The PDK used here is IHP SG13G2 with a modified .lib file: the timing, capacitance and power values were changed, while the .lef, .gds and wire RC files are unchanged. All results below are for the modified .lib, and differ from what the original PDK gives.

<file path="src/rtl/usr_pkg.sv">
// Shared encodings for the 4-bit universal shift register, its sequencer and benches.
package usr_pkg;

  localparam logic [1:0] SEL_HOLD = 2'b00;
  localparam logic [1:0] SEL_SHR  = 2'b01;
  localparam logic [1:0] SEL_SHL  = 2'b10;
  localparam logic [1:0] SEL_LOAD = 2'b11;

  typedef enum logic [1:0] {
    ST_IDLE,
    ST_LOAD,
    ST_RUN,
    ST_DONE
  } state_t;

endpackage

</file>
<file path="src/rtl/usr_sequencer_if.sv">
// Command channel into the sequencer: valid/ready handshake plus abort.
interface usr_sequencer_if #(
  parameter int unsigned SER_W = 16,
  parameter int unsigned CNT_W = 5
);
  logic             cmd_valid;
  logic             cmd_ready;
  logic [1:0]       cmd_op;
  logic [CNT_W-1:0] cmd_count;
  logic [SER_W-1:0] cmd_data;
  logic             abort;

  modport master (
    output cmd_valid, cmd_op, cmd_count, cmd_data, abort,
    input  cmd_ready
  );

  modport slave (
    input  cmd_valid, cmd_op, cmd_count, cmd_data, abort,
    output cmd_ready
  );
endinterface

</file>
<file path="src/rtl/usr_serial_feeder.sv">
// Serial bit store for shift commands: loaded at accept, advanced once per RUN cycle.
module usr_serial_feeder #(
  parameter int unsigned SER_W = 16
) (
  input  logic             clk,
  input  logic             clr,
  input  logic             load,
  input  logic             shift,
  input  logic [SER_W-1:0] data,
  output logic             next_bit
);

  logic [SER_W-1:0] sr;

  // Rotating rather than zero-filling keeps every bit live; at most SER_W bits are ever consumed.
  always_ff @(posedge clk or posedge clr) begin
    if (clr) begin
      sr <= '0;
    end else if (load) begin
      sr <= data;
    end else if (shift) begin
      sr <= {sr[0], sr[SER_W-1:1]};
    end
  end

  assign next_bit = sr[1];

endmodule

</file>
<file path="src/rtl/usr_sequencer.sv">
// Command sequencer producing registered per-cycle controls for the universal shift register.
module usr_sequencer
  import usr_pkg::*;
#(
  parameter int unsigned WIDTH = 4,
  parameter int unsigned SER_W = 16,
  parameter int unsigned CNT_W = 5
) (
  input  logic             clk,
  input  logic             clr,
  usr_sequencer_if.slave   cmd,
  output logic [1:0]       sel,
  output logic             left_in,
  output logic             right_in,
  output logic [WIDTH-1:0] parallel_in,
  output logic             busy,
  output logic             done,
  output logic             aborted
);

  state_t           state;
  logic [1:0]       op_q;
  logic [CNT_W-1:0] rem;
  logic [CNT_W-1:0] cnt_sat;
  logic             accept;
  logic             feed_next;

  always_comb begin
    cnt_sat = (cmd.cmd_count > CNT_W'(SER_W)) ? CNT_W'(SER_W) : cmd.cmd_count;
  end

  assign accept = (state == ST_IDLE) && cmd.cmd_valid;

  usr_serial_feeder #(.SER_W(SER_W)) u_feeder (
    .clk      (clk),
    .clr      (clr),
    .load     (accept),
    .shift    (state == ST_RUN),
    .data     (cmd.cmd_data),
    .next_bit (feed_next)
  );

  // Drive cycle 0 comes straight from cmd_data; later cycles take the feeder's upcoming bit.
  always_ff @(posedge clk or posedge clr) begin
    if (clr) begin
      state         <= ST_IDLE;
      op_q          <= SEL_HOLD;
      rem           <= '0;
      sel           <= SEL_HOLD;
      left_in       <= 1'b0;
      right_in      <= 1'b0;
      parallel_in   <= '0;
      busy          <= 1'b0;
      done          <= 1'b0;
      aborted       <= 1'b0;
      cmd.cmd_ready <= 1'b1;
    end else begin
      case (state)
        ST_IDLE: begin
          if (cmd.cmd_valid) begin
            cmd.cmd_ready <= 1'b0;
            op_q          <= cmd.cmd_op;
            if (cmd.cmd_op == SEL_LOAD) begin
              state       <= ST_LOAD;
              sel         <= SEL_LOAD;
              parallel_in <= cmd.cmd_data[WIDTH-1:0];
              busy        <= 1'b1;
            end else if (cnt_sat == '0) begin
              state <= ST_DONE;
              done  <= 1'b1;
            end else begin
              state    <= ST_RUN;
              rem      <= cnt_sat;
              sel      <= cmd.cmd_op;
              right_in <= (cmd.cmd_op == SEL_SHR) && cmd.cmd_data[0];
              left_in  <= (cmd.cmd_op == SEL_SHL) && cmd.cmd_data[0];
              busy     <= 1'b1;
            end
          end
        end
        ST_LOAD: begin
          state   <= ST_DONE;
          sel     <= SEL_HOLD;
          busy    <= 1'b0;
          done    <= 1'b1;
          aborted <= cmd.abort;
        end
        ST_RUN: begin
          if ((rem == CNT_W'(1)) || cmd.abort) begin
            state    <= ST_DONE;
            rem      <= '0;
            sel      <= SEL_HOLD;
            left_in  <= 1'b0;
            right_in <= 1'b0;
            busy     <= 1'b0;
            done     <= 1'b1;
            aborted  <= cmd.abort;
          end else begin
            rem      <= rem - CNT_W'(1);
            right_in <= (op_q == SEL_SHR) && feed_next;
            left_in  <= (op_q == SEL_SHL) && feed_next;
          end
        end
        ST_DONE: begin
          state         <= ST_IDLE;
          done          <= 1'b0;
          aborted       <= 1'b0;
          cmd.cmd_ready <= 1'b1;
        end
        default: state <= ST_IDLE;
      endcase
    end
  end

endmodule
</file>
<file path="src/flat_wrapper.sv">
// flat-port wrapper written by rule: the top's interface ports become plain ports
module usr_sequencer_flat import usr_pkg::*;
#(
  parameter int unsigned WIDTH = 4,
  parameter int unsigned SER_W = 16,
  parameter int unsigned CNT_W = 5
)
  (clk, clr, sel, left_in, right_in, parallel_in, busy, done, aborted, cmd_cmd_valid, cmd_cmd_op, cmd_cmd_count, cmd_cmd_data, cmd_abort, cmd_cmd_ready);
  usr_sequencer_if #(.SER_W(SER_W), .CNT_W(CNT_W)) cmd_i ();
  input  logic clk;
  input  logic clr;
  output logic [1:0] sel;
  output logic left_in;
  output logic right_in;
  output logic [WIDTH-1:0] parallel_in;
  output logic busy;
  output logic done;
  output logic aborted;
  input wire logic [$bits(cmd_i.cmd_valid)-1:0] cmd_cmd_valid;
  input wire logic [$bits(cmd_i.cmd_op)-1:0] cmd_cmd_op;
  input wire logic [$bits(cmd_i.cmd_count)-1:0] cmd_cmd_count;
  input wire logic [$bits(cmd_i.cmd_data)-1:0] cmd_cmd_data;
  input wire logic [$bits(cmd_i.abort)-1:0] cmd_abort;
  output wire logic [$bits(cmd_i.cmd_ready)-1:0] cmd_cmd_ready;
  assign cmd_i.cmd_valid = cmd_cmd_valid;
  assign cmd_i.cmd_op = cmd_cmd_op;
  assign cmd_i.cmd_count = cmd_cmd_count;
  assign cmd_i.cmd_data = cmd_cmd_data;
  assign cmd_i.abort = cmd_abort;
  assign cmd_cmd_ready = cmd_i.cmd_ready;
  usr_sequencer #(.WIDTH(WIDTH), .SER_W(SER_W), .CNT_W(CNT_W)) u_core (.clk(clk), .clr(clr), .cmd(cmd_i), .sel(sel), .left_in(left_in), .right_in(right_in), .parallel_in(parallel_in), .busy(busy), .done(done), .aborted(aborted));
endmodule
</file>
<file path="config.mk">
export PLATFORM = ihp-sg13g2
export DESIGN_NAME = usr_sequencer_flat
export DESIGN_NICKNAME = d
export VERILOG_FILES = /design/src/rtl/usr_pkg.sv /design/src/rtl/usr_sequencer_if.sv /design/src/rtl/usr_serial_feeder.sv /design/src/rtl/usr_sequencer.sv /design/src/flat_wrapper.sv
export SDC_FILE = /design/constraint.sdc
export NUM_CORES = 1
export LEC_CHECK = 0
export BUFFER_PORTS_ARGS = -buffer_cell sg13g2_buf_2
export CORE_MARGIN = 20
export CORE_UTILIZATION = 40
export CTS_BUF_LIST = sg13g2_buf_4 sg13g2_buf_8 sg13g2_buf_16
export DETAILED_ROUTE_END_ITERATION = 8
export GPL_ROUTABILITY_DRIVEN = 1
export LIB_FILES = /design/modified/sg13g2_stdcell_typ_1p20V_25C.lib
export PLACE_DENSITY = 0.6
export SYNTH_ARGS = -nofsm -noshare
export SYNTH_HDL_FRONTEND = slang
export SYNTH_SLANG_ARGS = --single-unit
</file>
<file path="constraint.sdc">
create_clock -name clk -period 1.91 [get_ports clk]
set_input_delay 0.382 -clock clk [delete_from_list [all_inputs] [get_ports clk]]
set_output_delay 0.382 -clock clk [all_outputs]
set_load 0.01 [all_outputs]
</file>
<file path="ihp-sg13g2_excerpts/config.mk">
# Excerpt of ihp-sg13g2/config.mk
# A value set with ?= is a default, which the design's own settings replace.
export DONT_USE_CELLS += \
sg13g2_lgcp_1 \
sg13g2_sighold \
sg13g2_slgcp_1 \
sg13g2_dfrbp_2
export CORE_MARGIN ?= 17.5
export PLACE_DENSITY ?= 0.65
export MIN_ROUTING_LAYER    ?= Metal2
export MAX_ROUTING_LAYER    ?= Metal5
</file>
<file path="ihp-sg13g2_excerpts/tech.lef">
# Excerpt of ihp-sg13g2/lef/sg13g2_tech.lef
LAYER Metal2
  TYPE ROUTING ;
  DIRECTION VERTICAL ;
  PITCH 0.48 ;
  WIDTH 0.20 ;
END Metal2
LAYER Metal3
  TYPE ROUTING ;
  DIRECTION HORIZONTAL ;
  PITCH 0.42 ;
  WIDTH 0.20 ;
END Metal3
LAYER Metal4
  TYPE ROUTING ;
  DIRECTION VERTICAL ;
  PITCH 0.48 ;
  WIDTH 0.20 ;
END Metal4
LAYER Metal5
  TYPE ROUTING ;
  DIRECTION HORIZONTAL ;
  PITCH 0.42 ;
  WIDTH 0.20 ;
END Metal5
# Excerpt of ihp-sg13g2/lef/sg13g2_stdcell.lef
SITE CoreSite
  CLASS CORE ;
  SIZE 0.48 BY 3.78 ;
END CoreSite
</file>
<file path="ihp-sg13g2_excerpts/setRC.tcl">
# Excerpt of ihp-sg13g2/setRC.tcl
# Resistance in kohm and capacitance in pF, per um of wire. Final timing uses extracted values instead.
set_layer_rc -layer Metal2 -resistance 2.53519E-03 -capacitance 1.69121E-04
set_layer_rc -layer Metal3 -resistance 1.54329E-03 -capacitance 1.82832E-04
set_layer_rc -layer Metal4 -resistance 6.31424E-04 -capacitance 1.66454E-04
set_layer_rc -layer Metal5 -resistance 6.84051E-04 -capacitance 8.57431E-05
set_wire_rc -signal -resistance 2.07259E-03 -capacitance 1.73072E-04
set_wire_rc -clock -resistance 2.48603E-03 -capacitance 1.44812E-04
</file>
<file path="ihp-sg13g2_excerpts/modified/cells.lib">
/* modified .lib: these are not the original PDK's values */
/* Excerpt of the modified library that the flow read. Cells: for some kinds of gate, the type with
   the most instances after synthesis of the first run. It also covers part of the worst setup path
   after layout of the first run. Some of that path's arcs have their delay table, with only the
   index points near the path's slews and loads. Of an arc's conditions, only those that set its
   delay on the path are kept. The other tables are samples, cut to their first index points.
   Everything else is left out. */
/* /design/modified/sg13g2_stdcell_typ_1p20V_25C.lib (modified) */
library (sg13g2_stdcell_typ_1p20V_25C) {
  delay_model : table_lookup;
  capacitive_load_unit (1,pf);
  leakage_power_unit : "1pW";
  time_unit : "1ns";
  voltage_unit : "1V";
  input_threshold_pct_fall : 50;
  input_threshold_pct_rise : 50;
  nom_voltage : 1.2;
  output_threshold_pct_fall : 50;
  output_threshold_pct_rise : 50;
  slew_lower_threshold_pct_fall : 20;
  slew_lower_threshold_pct_rise : 20;
  slew_upper_threshold_pct_fall : 80;
  slew_upper_threshold_pct_rise : 80;
  power_lut_template (POWER_7x7ds1) {
    variable_1 : input_transition_time;
    variable_2 : total_output_net_capacitance;
  }
  lu_table_template (TIMING_DELAY_7x7ds1) {
    variable_1 : input_net_transition;
    variable_2 : total_output_net_capacitance;
  }
  power_lut_template (passive_POWER_7x1ds1) {
    variable_1 : input_transition_time;
  }
  cell (sg13g2_a221oi_1) {
    area : 14.5152;
    pin (Y) {
      direction : "output";
      function : "!((A1*A2)+(B1*B2)+C1)";
      max_capacitance : 0.3;
      timing () {
        related_pin : "B2";
        timing_sense : negative_unate;
        timing_type : combinational;
        when : "(A1 * !A2 * B1 * !C1)";
        cell_fall (TIMING_DELAY_7x7ds1) {
          index_1 ("0.0966, 0.174, 0.3294");
          index_2 ("0.001, 0.0234");
          values ( \
            "0.0496042, 0.112914", \
            "0.0622635, 0.13313", \
            "0.0802119, 0.166614" \
          );
        }
      }
    }
    pin (A1) {
      direction : "input";
      capacitance : 0.00418284;
      rise_capacitance : 0.00414716;
      fall_capacitance : 0.00421851;
    }
    pin (A2) {
      direction : "input";
      capacitance : 0.00423348;
      rise_capacitance : 0.00430157;
      fall_capacitance : 0.00416541;
    }
    pin (B1) {
      direction : "input";
      capacitance : 0.00412359;
      rise_capacitance : 0.00411186;
      fall_capacitance : 0.00413532;
    }
    pin (B2) {
      direction : "input";
      capacitance : 0.00425903;
      rise_capacitance : 0.0043502;
      fall_capacitance : 0.00416788;
    }
    pin (C1) {
      direction : "input";
      capacitance : 0.00402682;
      rise_capacitance : 0.00413605;
      fall_capacitance : 0.00391759;
    }
  }
  cell (sg13g2_a22oi_1) {
    area : 10.8486;
    cell_leakage_power : 193.022;
    pin (Y) {
      direction : "output";
      function : "!((A1*A2)+(B1*B2))";
      max_capacitance : 0.3;
      internal_power () {
        related_pin : "B2";
        rise_power (POWER_7x7ds1) {
          index_1 ("0.0186, 0.0966");
          index_2 ("0.001, 0.0234, 0.039");
          values ( \
            "0.00152116, 0.0016648, 0.00165787", \
            "0.0013655, 0.00153188, 0.0015674" \
          );
        }
      }
    }
    pin (A1) {
      direction : "input";
      capacitance : 0.00437609;
      rise_capacitance : 0.0043436;
      fall_capacitance : 0.00440858;
    }
    pin (A2) {
      direction : "input";
      capacitance : 0.00436492;
      rise_capacitance : 0.00443735;
      fall_capacitance : 0.00429251;
    }
    pin (B1) {
      direction : "input";
      capacitance : 0.0042834;
      rise_capacitance : 0.00447682;
      fall_capacitance : 0.00408999;
    }
    pin (B2) {
      direction : "input";
      capacitance : 0.0042517;
      rise_capacitance : 0.00434109;
      fall_capacitance : 0.00416232;
    }
  }
  cell (sg13g2_and2_1) {
    area : 9.072;
    cell_leakage_power : 323.384;
    pin (X) {
      direction : "output";
      function : "(A*B)";
      max_capacitance : 0.3;
      timing () {
        related_pin : "A";
        timing_sense : positive_unate;
        timing_type : combinational;
        cell_rise (TIMING_DELAY_7x7ds1) {
          index_1 ("0.0186, 0.0966, 0.174");
          index_2 ("0.001, 0.0234");
          values ( \
            "0.0464082, 0.0945574", \
            "0.068941, 0.117772", \
            "0.0837277, 0.133136" \
          );
        }
      }
    }
    pin (A) {
      direction : "input";
      capacitance : 0.00264426;
      rise_capacitance : 0.00264614;
      fall_capacitance : 0.00264237;
    }
    pin (B) {
      direction : "input";
      capacitance : 0.00263756;
      rise_capacitance : 0.00269308;
      fall_capacitance : 0.00258205;
    }
  }
  cell (sg13g2_buf_1) {
    area : 7.2576;
    cell_leakage_power : 204.086;
    pin (X) {
      direction : "output";
      function : "A";
      max_capacitance : 0.3;
    }
    pin (A) {
      direction : "input";
      capacitance : 0.00298767;
      rise_capacitance : 0.0030264;
      fall_capacitance : 0.00294895;
    }
  }
  cell (sg13g2_buf_2) {
    area : 9.072;
    pin (X) {
      direction : "output";
      function : "A";
      max_capacitance : 0.6;
      timing () {
        related_pin : "A";
        timing_sense : positive_unate;
        timing_type : combinational;
        cell_fall (TIMING_DELAY_7x7ds1) {
          index_1 ("0.0186, 0.0966");
          index_2 ("0.001, 0.0468, 0.078");
          values ( \
            "0.0433439, 0.0870233, 0.111971", \
            "0.0691034, 0.113706, 0.138714" \
          );
        }
      }
    }
    pin (A) {
      direction : "input";
      capacitance : 0.00345742;
      rise_capacitance : 0.00351516;
      fall_capacitance : 0.00339969;
    }
  }
  cell (sg13g2_dfrbpq_1) {
    area : 48.9888;
    cell_leakage_power : 1072.08;
    pin (Q) {
      direction : "output";
      function : "IQ";
      max_capacitance : 0.3;
      timing () {
        related_pin : "CLK";
        timing_sense : non_unate;
        timing_type : rising_edge;
        cell_rise (TIMING_DELAY_7x7ds1) {
          index_1 ("0.0186, 0.0966");
          index_2 ("0.001, 0.0234");
          values ( \
            "0.142244, 0.201616", \
            "0.176434, 0.236329" \
          );
        }
      }
    }
    pin (CLK) {
      direction : "input";
      capacitance : 0.00362828;
      rise_capacitance : 0.00388985;
      fall_capacitance : 0.00332312;
      internal_power () {
        rise_power (passive_POWER_7x1ds1) {
          index_1 ("0.0186, 0.0966");
          values ( \
            "0.00850604, 0.00820859" \
          );
        }
      }
    }
    pin (D) {
      direction : "input";
      capacitance : 0.0018597;
      rise_capacitance : 0.00184648;
      fall_capacitance : 0.00187293;
    }
    pin (RESET_B) {
      direction : "input";
      capacitance : 0.00666352;
      rise_capacitance : 0.00667653;
      fall_capacitance : 0.00665268;
    }
    ff (IQ,IQN) {
      clear : "RESET_B'";
      clocked_on : "CLK";
      next_state : "D";
    }
  }
  cell (sg13g2_inv_1) {
    area : 5.4432;
    cell_leakage_power : 112.776;
    pin (Y) {
      direction : "output";
      function : "!(A)";
      max_capacitance : 0.3;
      timing () {
        related_pin : "A";
        timing_sense : negative_unate;
        timing_type : combinational;
        cell_rise (TIMING_DELAY_7x7ds1) {
          index_1 ("0.0186, 0.0966, 0.174");
          index_2 ("0.001, 0.0234");
          values ( \
            "0.0121332, 0.0500892", \
            "0.0235017, 0.0751536", \
            "0.029181, 0.0950077" \
          );
        }
      }
    }
    pin (A) {
      direction : "input";
      capacitance : 0.0041578;
      rise_capacitance : 0.00423284;
      fall_capacitance : 0.00408278;
    }
  }
  cell (sg13g2_mux2_1) {
    area : 18.144;
    cell_leakage_power : 482.824;
    pin (X) {
      direction : "output";
      function : "(!S*A0)+(S*A1)";
      max_capacitance : 0.3;
      timing () {
        related_pin : "A0";
        timing_sense : positive_unate;
        timing_type : combinational;
        cell_rise (TIMING_DELAY_7x7ds1) {
          index_1 ("0.0186, 0.0966");
          index_2 ("0.001, 0.0234");
          values ( \
            "0.0785401, 0.148746", \
            "0.113845, 0.184382" \
          );
        }
      }
    }
    pin (A0) {
      direction : "input";
      capacitance : 0.00342008;
      rise_capacitance : 0.0034723;
      fall_capacitance : 0.00336784;
    }
    pin (A1) {
      direction : "input";
      capacitance : 0.00354807;
      rise_capacitance : 0.00360009;
      fall_capacitance : 0.00349605;
    }
    pin (S) {
      direction : "input";
      capacitance : 0.00621188;
      rise_capacitance : 0.00626881;
      fall_capacitance : 0.00615496;
    }
  }
  cell (sg13g2_nand2_1) {
    area : 7.2576;
    cell_leakage_power : 218.551;
    pin (Y) {
      direction : "output";
      function : "!(A*B)";
      max_capacitance : 0.3;
      timing () {
        related_pin : "A";
        timing_sense : negative_unate;
        timing_type : combinational;
        cell_rise (TIMING_DELAY_7x7ds1) {
          index_1 ("0.0186, 0.0966");
          index_2 ("0.001, 0.0234, 0.039");
          values ( \
            "0.0134036, 0.0512476, 0.0767566", \
            "0.0257863, 0.0764127, 0.102832" \
          );
        }
      }
      internal_power () {
        related_pin : "B";
        rise_power (POWER_7x7ds1) {
          index_1 ("0.0186, 0.0966");
          index_2 ("0.001, 0.0234, 0.039");
          values ( \
            "0.00153452, 0.00165058, 0.00163117", \
            "0.00141451, 0.0015435, 0.00154758" \
          );
        }
      }
    }
    pin (A) {
      direction : "input";
      capacitance : 0.00378057;
      rise_capacitance : 0.00383521;
      fall_capacitance : 0.00372593;
    }
    pin (B) {
      direction : "input";
      capacitance : 0.00390134;
      rise_capacitance : 0.0040558;
      fall_capacitance : 0.00374686;
    }
  }
  cell (sg13g2_nor2_1) {
    area : 7.2576;
    cell_leakage_power : 174.139;
    pin (Y) {
      direction : "output";
      function : "!(A+B)";
      max_capacitance : 0.3;
    }
    pin (A) {
      direction : "input";
      capacitance : 0.00410492;
      rise_capacitance : 0.00406644;
      fall_capacitance : 0.00414339;
    }
    pin (B) {
      direction : "input";
      capacitance : 0.00394073;
      rise_capacitance : 0.00404024;
      fall_capacitance : 0.00384121;
    }
  }
  cell (sg13g2_nor4_2) {
    area : 21.7728;
    pin (Y) {
      direction : "output";
      function : "!(A+B+C+D)";
      max_capacitance : 0.6;
      timing () {
        related_pin : "A";
        timing_sense : negative_unate;
        timing_type : combinational;
        cell_rise (TIMING_DELAY_7x7ds1) {
          index_1 ("0.0186, 0.0966");
          index_2 ("0.001, 0.0468");
          values ( \
            "0.0745067, 0.258696", \
            "0.0915622, 0.27612" \
          );
        }
      }
    }
    pin (A) {
      direction : "input";
      capacitance : 0.00777449;
      rise_capacitance : 0.00768467;
      fall_capacitance : 0.00786429;
    }
    pin (B) {
      direction : "input";
      capacitance : 0.00771817;
      rise_capacitance : 0.00769474;
      fall_capacitance : 0.00774158;
    }
    pin (C) {
      direction : "input";
      capacitance : 0.00765728;
      rise_capacitance : 0.0076952;
      fall_capacitance : 0.00761936;
    }
    pin (D) {
      direction : "input";
      capacitance : 0.00747086;
      rise_capacitance : 0.00772022;
      fall_capacitance : 0.0072215;
    }
  }
  cell (sg13g2_o21ai_1) {
    area : 9.072;
    cell_leakage_power : 249.481;
    pin (Y) {
      direction : "output";
      function : "!((A1+A2)*B1)";
      max_capacitance : 0.3;
      timing () {
        related_pin : "A1";
        timing_sense : negative_unate;
        timing_type : combinational;
        cell_fall (TIMING_DELAY_7x7ds1) {
          index_1 ("0.174, 0.3294, 0.6408, 1.263");
          index_2 ("0.001, 0.0234");
          values ( \
            "0.0853917, 0.195983", \
            "0.105896, 0.241822", \
            "0.130712, 0.312035", \
            "0.1584, 0.411474" \
          );
        }
      }
      timing () {
        related_pin : "A2";
        timing_sense : negative_unate;
        timing_type : combinational;
        cell_rise (TIMING_DELAY_7x7ds1) {
          index_1 ("0.0186, 0.0966, 0.174");
          index_2 ("0.039, 0.0648, 0.108");
          values ( \
            "0.307549, 0.476053, 0.757391", \
            "0.34173, 0.510346, 0.792332", \
            "0.375209, 0.543862, 0.825842" \
          );
        }
      }
      timing () {
        related_pin : "B1";
        timing_sense : negative_unate;
        timing_type : combinational;
        when : "(!A1 * A2)";
        cell_rise (TIMING_DELAY_7x7ds1) {
          index_1 ("0.0186, 0.0966, 0.174");
          index_2 ("0.001, 0.0234");
          values ( \
            "0.0249007, 0.0986698", \
            "0.0474924, 0.139893", \
            "0.0593867, 0.174278" \
          );
        }
      }
    }
    pin (A1) {
      direction : "input";
      capacitance : 0.00472017;
      rise_capacitance : 0.00484985;
      fall_capacitance : 0.00459049;
    }
    pin (A2) {
      direction : "input";
      capacitance : 0.00467684;
      rise_capacitance : 0.00493856;
      fall_capacitance : 0.00441512;
    }
    pin (B1) {
      direction : "input";
      capacitance : 0.00449348;
      rise_capacitance : 0.00461947;
      fall_capacitance : 0.0043675;
    }
  }
  cell (sg13g2_xnor2_1) {
    area : 14.5152;
    cell_leakage_power : 259.04;
    pin (Y) {
      direction : "output";
      function : "!(A^B)";
      max_capacitance : 0.3;
      timing () {
        related_pin : "A";
        timing_sense : non_unate;
        timing_type : combinational;
        cell_rise (TIMING_DELAY_7x7ds1) {
          index_1 ("0.0186, 0.0966");
          index_2 ("0.001, 0.0234, 0.039");
          values ( \
            "0.0304618, 0.104392, 0.154754", \
            "0.0458852, 0.122406, 0.172972" \
          );
        }
      }
    }
    pin (A) {
      direction : "input";
      capacitance : 0.00624019;
      rise_capacitance : 0.00627703;
      fall_capacitance : 0.00620335;
    }
    pin (B) {
      direction : "input";
      capacitance : 0.00564802;
      rise_capacitance : 0.00567167;
      fall_capacitance : 0.00562438;
    }
  }
}
</file>
(results with the modified .lib)
The excerpt's cells in the synthesized netlist of the first run.
Instances and area: dfrbpq_1 (count 37, area 1812.6 sq um); nand2_1 (count 36, area 261.3 sq um); a22oi_1 (count 20, area 217.0 sq um); inv_1 (count 12, area 65.3 sq um); o21ai_1 (count 11, area 99.8 sq um); mux2_1 (count 9, area 163.3 sq um); and2_1 (count 6, area 54.4 sq um); buf_1 (count 5, area 36.3 sq um); nor2_1 (count 5, area 36.3 sq um); a221oi_1 (count 4, area 58.1 sq um); nor4_2 (count 2, area 43.5 sq um); xnor2_1 (count 1, area 14.5 sq um); buf_2 (count 1, area 9.1 sq um); other types (13) (count 37, area 411.9 sq um); total (count 186, area 3283.3 sq um).

Slew, load and delay along the final worst setup path of the first run. Loads are pin plus wire capacitance. Wire resistance can move a delay away from a plain table lookup.

Path kind: input -> register. Arrival at the input port: 0.3820 ns.

Arc by arc: buf_2 (timing arc A -> X, transitions fall -> fall, wire delay to the input 0.0001 ns, slew at the input 0.0002 ns, fanout 2, output load 0.0158 pF, cell delay 0.0512 ns); nor4_2 (timing arc A -> Y, transitions fall -> rise, wire delay to the input 0.0001 ns, slew at the input 0.0253 ns, fanout 2, output load 0.0127 pF, cell delay 0.1228 ns); a221oi_1 (timing arc B2 -> Y, transitions rise -> fall, wire delay to the input 0.0002 ns, slew at the input 0.1081 ns, fanout 1, output load 0.0049 pF, cell delay 0.0628 ns); o21ai_1 (timing arc A2 -> Y, transitions fall -> rise, wire delay to the input 0.0000 ns, slew at the input 0.0504 ns, fanout 7, output load 0.0392 pF, cell delay 0.3224 ns); o21ai_1 (timing arc A1 -> Y, transitions rise -> fall, wire delay to the input 0.0005 ns, slew at the input 0.3855 ns, fanout 1, output load 0.0053 pF, cell delay 0.1382 ns); o21ai_1 (timing arc B1 -> Y, transitions fall -> rise, wire delay to the input 0.0000 ns, slew at the input 0.0880 ns, fanout 1, output load 0.0026 pF, cell delay 0.0513 ns).

Arrival time: 1.1317 ns. Required time: 1.9573 ns. Slack: 0.8256 ns.

(results with the modified .lib)
==> impl_metrics.tcl, run 1 <==
set metrics [dict create \
    wirelength_um 6230 \
    p_leak_uw 0.464 \
    post-place-cells 229 \
    cp-start-kind "input pin" \
    ant_nets 0 \
    ys_ff_latch 37 \
    drt-initial-drc-count 71 \
    vias 1485 \
    rsz0062_at_grt "false" \
    taps 0 \
    p_per_area_nw_per_um2 694 \
    clock-sinks 37 \
    worstHoldStart "u_core.u_feeder.sr[4]$_DFFE_PP0P_" \
    critPathMaxStageDelay_ns 0.32 \
    io_pins 39 \
    grt_max_degree 9 \
    cts_setup_buffers 0 \
    route.metal4.wl_um 188 \
    wl_metal3_um 2710 \
    portBuffers 38 \
    setup_tns_ns 0 \
    syn_avg_cell_area_um2 17.7 \
    rows 23 \
    clock_tree.root_cell "buf_4" \
    hpwl_um 4810 \
    hold_class "flop to flop" \
    path_max_fanout 7 \
    clk_latency_ns 0.17 \
    finalClockSkew_ns 0.00400 \
    cts.clk_slew.worst_paths_ns 0.03 \
    drt-metal2-wl_um 3340 \
    path_cells "buf_2 > nor4_2 > a221oi_1 > o21ai_1 > o21ai_1 > o21ai_1" \
    setup_slack_ns 0.826 \
    crit_buf_inv 1 \
    area_delta_synth_final_pct 15.0 \
    dp_slack_ns 0.651 \
    rr_startpoint "u_core.state[0]$_DFFE_PP0P_" \
    avgViaCountPerCell 6.16 \
    syn_area_um2 3280 \
    synth_seq_area_share 0.552 \
    fmax_mhz 922 \
    required_ns 1.96 \
    cap_violations 0 \
    fin_util 0.481 \
    antenna_found_initial 0 \
    cts_made_buffers 9 \
    crit_start "cmd_cmd_count[1]" \
    grt_pass1_vias 1647 \
    die_w_um 131 \
    final_cells 241 \
    fp.dieArea_um2 17100 \
    synth_area_leader_cell "dfrbpq_1" \
    worst_pin_slew_ns 0.385 \
    wire_per_inst_um 25.9 \
    worst_path_most_repeated_cell "o21ai_1" \
    setup.worst_path.class "input pin to flop" \
    clock_path_buffers 2 \
    hold-worst-slack_ns 0.241 \
    antenna-diode-count 0 \
    outcome "complete, no violations" \
    yosysWarnings 1 \
    drt_pass1_iterations 5 \
    synth_fp_nets 213 \
    drcViolationCount 0 \
    layout-drive-gt1-share 0.216 \
    initial_core_util 0.419 \
    yosys-top-cells-count "dfrbpq_1, nand2_1, a22oi_1, inv_1, o21ai_1" \
    period_needed_ns 1.08 \
    vdd_ir_drop_max_v 0.00487 \
    syn_inst 186 \
    holdBufCountCts 0 \
    grt_pass1_wl_um 9940 \
    yosysUniqueCellTypes 26 \
    cts_tree "built" \
    cpMaxStageDelayCell "o21ai_1" \
    die_h_um 131 \
    r2r_slack_ns 0.85 \
    cts_resized 0 \
    finalWeightedCongestion 0.508 \
    cts.htree.levels 3 \
    crit_arrival_ns 1.13 \
    finalMaxSlewViolations 0 \
    cp_top_family "compound AO/OA/AOI/OAI gates" \
    core_area_um2 7850 \
    synthTopCellsByArea "dfrbpq_1, nand2_1, a22oi_1" \
    end_kind "flop" \
    synthFlopType "dfrbpq_1" \
    yosysTopAreaCellShare 0.552 \
    setup_violations 0 \
    hold_viol 0 \
    overflow 0 \
    synth.most_common_cell "dfrbpq_1" \
    final_nets 267 \
    drv_fanout 0 \
    track_usage 0.0533 \
    finalCritPeriodShare 0.568 \
    slew_headroom 0.846 \
]
[cells by family after synthesis]
logic type,count (synthesis),share of synthesized area
compound gates,47,0.154
xor+xnor,1,0.00442
buf+inv,20,0.0481
flops,37,0.552
mux,9,0.0497
simple gates,72,0.192
[per-layer routing]
| metal | GRT usage | vias to the layer above | part of all wire |
|---|---|---|---|
| Metal1 | - | 797 | - |
| Metal2 | 0.137 | 652 | 0.54 |
| Metal5 | 0 | - | 0 |
| Metal4 | 0.00110 | 0 | 0.030 |
| Metal3 | 0.0822 | 36 | 0.43 |
[registers in the layout (all words and copies together) (netlist names)]
| register | count |
|---|---|
| u_core.sel | 2 |
| u_core.u_feeder.sr | 16 |
| u_core.rem | 5 |
| u_core.left_in | 1 |
| u_core.op_q | 2 |
| u_core.aborted | 1 |
| u_core.done | 1 |
| u_core.cmd.cmd_ready | 1 |
| u_core.state | 2 |
| u_core.parallel_in | 4 |
| u_core.right_in | 1 |
| u_core.busy | 1 |
[through the flow]
stage	power [uW]	instance area (um^2)
2_1_floorplan	2000	3280
3_3_place_gp	2250	3630
3_5_place_dp	2260	3630
4_1_cts	2650	3780
5_1_grt	2810	3780
6_report	2620	3780
[cell usage in the layout, fill, tap and decap left out, drive strengths merged, types with 2 or more instances in the layout]
cell type,Yosys,layout
nand3,7,7
buf,8,60
nor2,7,7
nand2b,3,3
nor3,2,2
inv,12,15
a22oi,20,20
a21oi,6,6
and3,2,2
nand2,37,37
nand4,2,2
nand3b,2,2
mux2,9,9
dfrbpq,37,37
a21o,6,6
o21ai,11,11
a221oi,4,4
nor4,3,3
and2,6,6
[cell type report]
cell class / instances / area [um^2]
Clock inverter: 3 / 16.3
Inverter: 12 / 65.3
Timing Repair Buffer: 51 / 439
Fill cell: 484 / 4070
Multi-Input combinational cell: 129 / 1310
Clock buffer: 9 / 131
Sequential cell: 37 / 1810
[worst register-to-register path: cells and delay by family, from the launching register on]
kind | cells | stage delay [ns]
mux | 1 | 0.17
simple gates | 3 | 0.42
buf+inv | 1 | 0.15
flops | 1 | 0.21
[power by group]
group	switching, uW	internal (uW)
Combinational	571	301
Clock	217	164
Sequential	172	1200
[path summary, 6_finish.rpt]
path	endpoint	depth (start not counted)
setup / recovery	u_core.rem[1]$_DFFE_PP0P_	6
hold reg to reg	u_core.u_feeder.sr[4]$_DFFE_PP0P_	2
max in group asynchronous	u_core.parallel_in[0]$_DFFE_PP0P_	4
setup reg to reg	u_core.parallel_in[2]$_DFFE_PP0P_	5
hold / removal	u_core.u_feeder.sr[4]$_DFFE_PP0P_	2
min in group asynchronous	u_core.u_feeder.sr[13]$_DFFE_PP0P_	2
(Power assumes the default switching activity.)
==> run 2, diff against run 1 <==
clock period = 1 ns   (was 1.91 ns; I/O delays follow)
(results with the modified .lib)
==> run 2 against run 1 <==
Net effect: largest cell class unchanged; first-iteration DRC count down 13%; utilization grew 1.4 points; sequential share of layout area shrank 1.3 points; count of clock-buffer cells in the layout unchanged; critical path depth down 1; non-clock buffer count grew 9; combinational power increased by 98%; sequential power grew 91%; largest power group unchanged; global-route usage fell by 0.094 points.
==> impl_metrics.tcl, run 2 (synthesis results as in run 1) <==
set metrics [dict create \
    seq_area_um2 1810 \
    cts_tree "built" \
    area_delta_synth_final_pct 18.3 \
    grt_pass1_vias 1605 \
    clock-sinks 37 \
    largest_reg_flops 16 \
    antenna-diode-count 0 \
    slew_headroom 0.917 \
    drt-initial-drc-count 62 \
    hpwl_um 4800 \
    grt_pass1_wl_um 9840 \
    io_pins 39 \
    drcViolationCount 0 \
    placed_cell_area_um2 3720 \
    drv_fanout 0 \
    nFillCells 458 \
    drt_pass1_iterations 4 \
    final_nets 276 \
    clk_latency_ns 0.16 \
    worst_pin_slew_ns 0.208 \
    core_area_um2 7850 \
    fin_util 0.495 \
    overflow 0 \
    multi_input_area_um2 1310 \
    wire_per_inst_um 24.7 \
    crit_arrival_ns 0.96 \
    hold-worst-slack_ns 0.175 \
    finalMaxSlewViolations 0 \
    hold_class "input pin to flop" \
    antenna_found_initial 0 \
    fin_area_um2 3890 \
    cts.htree.levels 3 \
    die_w_um 131 \
    die_h_um 131 \
    cts_made_buffers 9 \
    vdd_ir_drop_max_v 0.00728 \
    ant_nets 0 \
    grt_max_degree 9 \
    fmax_mhz 1110 \
    p_per_area_nw_per_um2 1300 \
    clock_path_buffers 2 \
    cp-start-kind "flop" \
    post-place-cells 237 \
    wirelength_um 6180 \
    cap_violations 0 \
    rsz0062_at_grt "false" \
    p_leak_uw 0.463 \
    track_usage 0.0524 \
    hold_viol 0 \
    outcome "complete, no violations" \
    avgViaCountPerCell 6.17 \
    taps 0 \
    top_regs "u_core.u_feeder.sr (16), u_core.rem (5), u_core.parallel_in (4)" \
    vias 1543 \
    setup.worst_path.class "flop to flop" \
    setup_violations 0 \
    period_needed_ns 0.904 \
    clock_tree.root_cell "buf_4" \
    end_kind "flop" \
    finalWeightedCongestion 0.509 \
    layout_common_cells "buf_2, dfrbpq_1, nand2_1" \
    layout_commonest_cell "buf_2" \
    layout-drive-gt1-share 0.228 \
    finalClockSkew_ns 0.00617 \
    required_ns 1.05 \
    final_cells 250 \
    largest_register "u_core.u_feeder.sr" \
    finalCritPeriodShare 0.904 \
    setup_tns_ns 0 \
    fp.dieArea_um2 17100 \
    cts.clk_slew.worst_paths_ns 0.03 \
    portBuffers 38 \
    initial_core_util 0.419 \
    rows 23 \
    path_max_fanout 5 \
]
## run 2: report_power, final
group | total (uW) | internal, uW | switching [uW]
Combinational | 1730 | 624 | 1110
Clock | 716 | 314 | 402
Sequential | 2620 | 2290 | 335
Total | 5070 | 3220 | 1850
## run 2: stage by stage
stage,power (uW),worst slack [ns]
final,5070,0.0957
after detailed placement,4390,0.0752
after CTS,5120,0.0563
after global routing,5420,0.0365
after floorplan,3820,0.0923
after global placement,4370,0.0894
## run 2: repair_timing
| item | in CTS | in global routing |
|---|---|---|
| hold buffers | 0 | 0 |
| setup buffers | 0 | 1 |
| gates resized for setup | 0 | 0 |
| endpoints found under the setup margin | 0 | 3 |
## run 2: per-layer routing
metal,global-route usage,wire [um]
Metal5,0,0
Metal4,0,151
Metal3,0.0877,2790
Metal2,0.126,3240
## run 2: worst paths after layout
check,start,to,slack [ns],cells past startpoint
max,u_core.rem[1]$_DFFE_PP0P_,u_core.sel[1]$_DFFE_PP0P_,0.1,5
min,cmd_cmd_data[9],u_core.u_feeder.sr[9]$_DFFE_PP0P_,0.18,3
max reg2reg,u_core.rem[1]$_DFFE_PP0P_,u_core.sel[1]$_DFFE_PP0P_,0.1,5
min reg2reg,u_core.u_feeder.sr[8]$_DFFE_PP0P_,u_core.u_feeder.sr[8]$_DFFE_PP0P_,0.24,2
max in group asynchronous,clr,u_core.u_feeder.sr[5]$_DFFE_PP0P_,0.47,4
min in group asynchronous,clr,u_core.state[0]$_DFFE_PP0P_,0.31,2
## run 2: worst max-delay path: stages, from the launching register on
cell and delay [ns]:
dfrbpq_1 0.21, nor4_2 0.15, nand2_2 0.05, a22oi_1 0.09, nand3_1 0.13, mux2_1 0.17
## run 2: area by class of cell
type                    instances  area share
clock buffers                   9      0.0336
inverters                      12      0.0168
repair buffers                 60       0.141
clock inverters                 3     0.00420
flip-flops and latches         37       0.466
multi-input cells             129       0.338
==> run 3, diff against run 2 <==
CTS_CLUSTER_SIZE = 6   (was unset)
PLACE_DENSITY = 0.62   (was 0.6)
clock period = 0.8 ns   (was 1 ns; I/O delays follow)
(results with the modified .lib)
==> run 3 against run 2 <==
Net effect: the run now ends with setup timing unresolved; die area unchanged; clock skew decreased by 0.0012 ns; via count is 2.6% higher; worst hold slack worse by 0.043 ns; power up 35%; final cell count rose by 12%; first-iteration DRC count grew 15%; largest power group unchanged; combinational power up 53%; fmax increased by 12%; sequential power is 24% higher; global-route usage up 0.21 points.
==> impl_metrics.tcl, run 3 (synthesis results as in run 1) <==
set metrics [dict create \
    finalClockSkew_ns 0.00495 \
    rows 23 \
    fin_area_um2 4190 \
    pwr-share-seq 0.475 \
    cts_made_buffers 9 \
    hold_viol 0 \
    taps 0 \
    antenna-diode-count 0 \
    path_max_fanout 3 \
    clkPwrFrac 0.138 \
    vdd_ir_drop_max_v 0.0127 \
    final_nets 303 \
    worstReg2RegEnd "u_core.sel[1]$_DFFE_PP0P_" \
    crit_buf_inv 0 \
    power.internal_uw 4360 \
    wire_per_inst_um 23.1 \
    cp-start-kind "flop" \
    setup_violations 2 \
    path_cells "nor4_2 > nand2_2 > a22oi_1 > nand3_1 > mux2_1" \
    violations "setup timing" \
    cp_top_family "simple AND/OR/NAND/NOR gates" \
    setup_slack_ns -0.00563 \
    p_leak_uw 0.429 \
    largest_register "u_core.u_feeder.sr" \
    largest_reg_flops 16 \
    wirelength_um 6490 \
    cpMaxStageDelayCell "dfrbpq_2" \
    p_per_area_nw_per_um2 1640 \
    holdPathEnd "u_core.u_feeder.sr[9]$_DFFE_PP0P_" \
    layout_common_cells "buf_2, nand2_1, dfrbpq_1" \
    rsz0062_at_grt "true" \
    crit_arrival_ns 0.86 \
    fp.dieArea_um2 17100 \
    track_usage 0.0544 \
    die_w_um 131 \
    slew_headroom 0.922 \
    clock-sinks 37 \
    worstHoldStart "cmd_cmd_data[9]" \
    finalWeightedCongestion 0.525 \
    top_regs "u_core.u_feeder.sr (16), u_core.rem (5), u_core.parallel_in (4)" \
    dp_slack_ns -0.0264 \
    rr_startpoint "u_core.rem[3]$_DFFE_PP0P_" \
    ant_nets 0 \
    core_area_um2 7850 \
    clock_path_buffers 2 \
    layout-drive-gt1-share 0.292 \
    area_delta_synth_final_pct 27.5 \
    hold_class "input pin to flop" \
    overflow 0 \
    swShare 0.363 \
    cts.htree.levels 3 \
    grt_pass1_vias 1668 \
    cts_tree "built" \
    p_sw_uw 2490 \
    setup_tns_ns -0.0108 \
    critPathMaxStageDelay_ns 0.17 \
    r2r_slack_ns -0.006 \
    antenna_found_initial 0 \
    grt_max_degree 9 \
    required_ns 0.86 \
    clock_tree.root_cell "buf_4" \
    die_h_um 131 \
    finalMaxSlewViolations 0 \
    pwr-share-comb 0.387 \
    clk_latency_ns 0.16 \
    finalCritPeriodShare 1.01 \
    fmax_mhz 1240 \
    seq_area_um2 1820 \
    layout_commonest_cell "buf_2" \
    holdBufCountCts 0 \
    cts.clk_slew.worst_paths_ns 0.03 \
    worst_pin_slew_ns 0.196 \
    drv_fanout 0 \
    vias 1583 \
    hpwl_um 5090 \
    drt-initial-drc-count 71 \
    setup.worst_path.class "flop to flop" \
    drt_pass1_iterations 4 \
    cap_violations 0 \
    avgViaCountPerCell 5.63 \
    period_needed_ns 0.806 \
    grt_pass1_wl_um 10300 \
    drcViolationCount 0 \
    nFillCells 473 \
    hold_depth 3 \
    multi_input_area_um2 1340 \
    placed_cell_area_um2 3970 \
    io_pins 39 \
    end_kind "flop" \
    ff2ff_path_depth 5 \
    outcome "finished, violations left" \
    initial_core_util 0.419 \
    portBuffers 38 \
]
## run 3: cell count changes in the layout (fill, tap and decap cells not counted), sizes merged
cell | previous run | this run
inv | 15 | 19
buf | 69 | 96
## run 3: repair_timing
action | 4_1_cts | 5_1_grt
pin swaps | 3 | 8
setup endpoints to repair | 2 | 17
resized for setup | 3 | 4
setup buffers | 1 | 2
## run 3: per-layer routing
layer / wire [um] / track usage
Metal5: 0 / 0
Metal4: 128 / 0
Metal3: 2950 / 0.0852
Metal2: 3420 / 0.139
## run 3: worst register-to-register path, delay by kind of cell, from the launching register on
family	cells	stage delay (ns)
and+or+nand+nor	3	0.31
DFF	1	0.17
muxes	1	0.16
AOI/OAI and AO/OA	1	0.07
## run 3: worst max path at each step
stage	from	endpoint	slack, ns	depth (start not counted)
final	u_core.rem[3]$_DFFE_PP0P_	u_core.sel[1]$_DFFE_PP0P_	-0.006	5
after global routing	u_core.rem[3]$_DFFE_PP0P_	u_core.sel[0]$_DFFE_PP0P_	-0.06	5
after CTS	u_core.rem[3]$_DFFE_PP0P_	u_core.sel[1]$_DFFE_PP0P_	-0.007	5
after floorplan	cmd_cmd_count[1]	u_core.rem[1]$_DFFE_PP0P_	-0.05	5
after detailed placement	cmd_cmd_count[1]	u_core.rem[2]$_DFFE_PP0P_	-0.03	7
after global placement	cmd_cmd_count[1]	u_core.rem[2]$_DFFE_PP0P_	-0.02	7
## run 3: per-stage QoR
stage,instances,hold WS [ns],util,power (uW)
after floorplan,186,0.224,-,4820
after global placement,262,0.232,0.506,5810
after detailed placement,262,0.234,0.506,5850
after CTS,279,0.125,0.529,6860
after global routing,281,0.118,0.534,7310
final,281,0.133,0.534,6850
## run 3: area by class of cell
type                       count  share of cell area
clock buffer                   9              0.0312
clock inverter                 7             0.00910
inverter                      12              0.0173
multi-input combinational    129               0.320
sequential                    37               0.435
timing repair buffer          87               0.187
## run 3: power groups by stage
stage | sequential (uW) | combinational, uW | clock [uW]
6_report | 3250 | 2650 | 946
5_1_grt | 3330 | 2930 | 1050
4_1_cts | 3270 | 2610 | 981
3_5_place_dp | 3270 | 2580 | 0
3_3_place_gp | 3260 | 2560 | 0
2_1_floorplan | 3230 | 1590 | 0
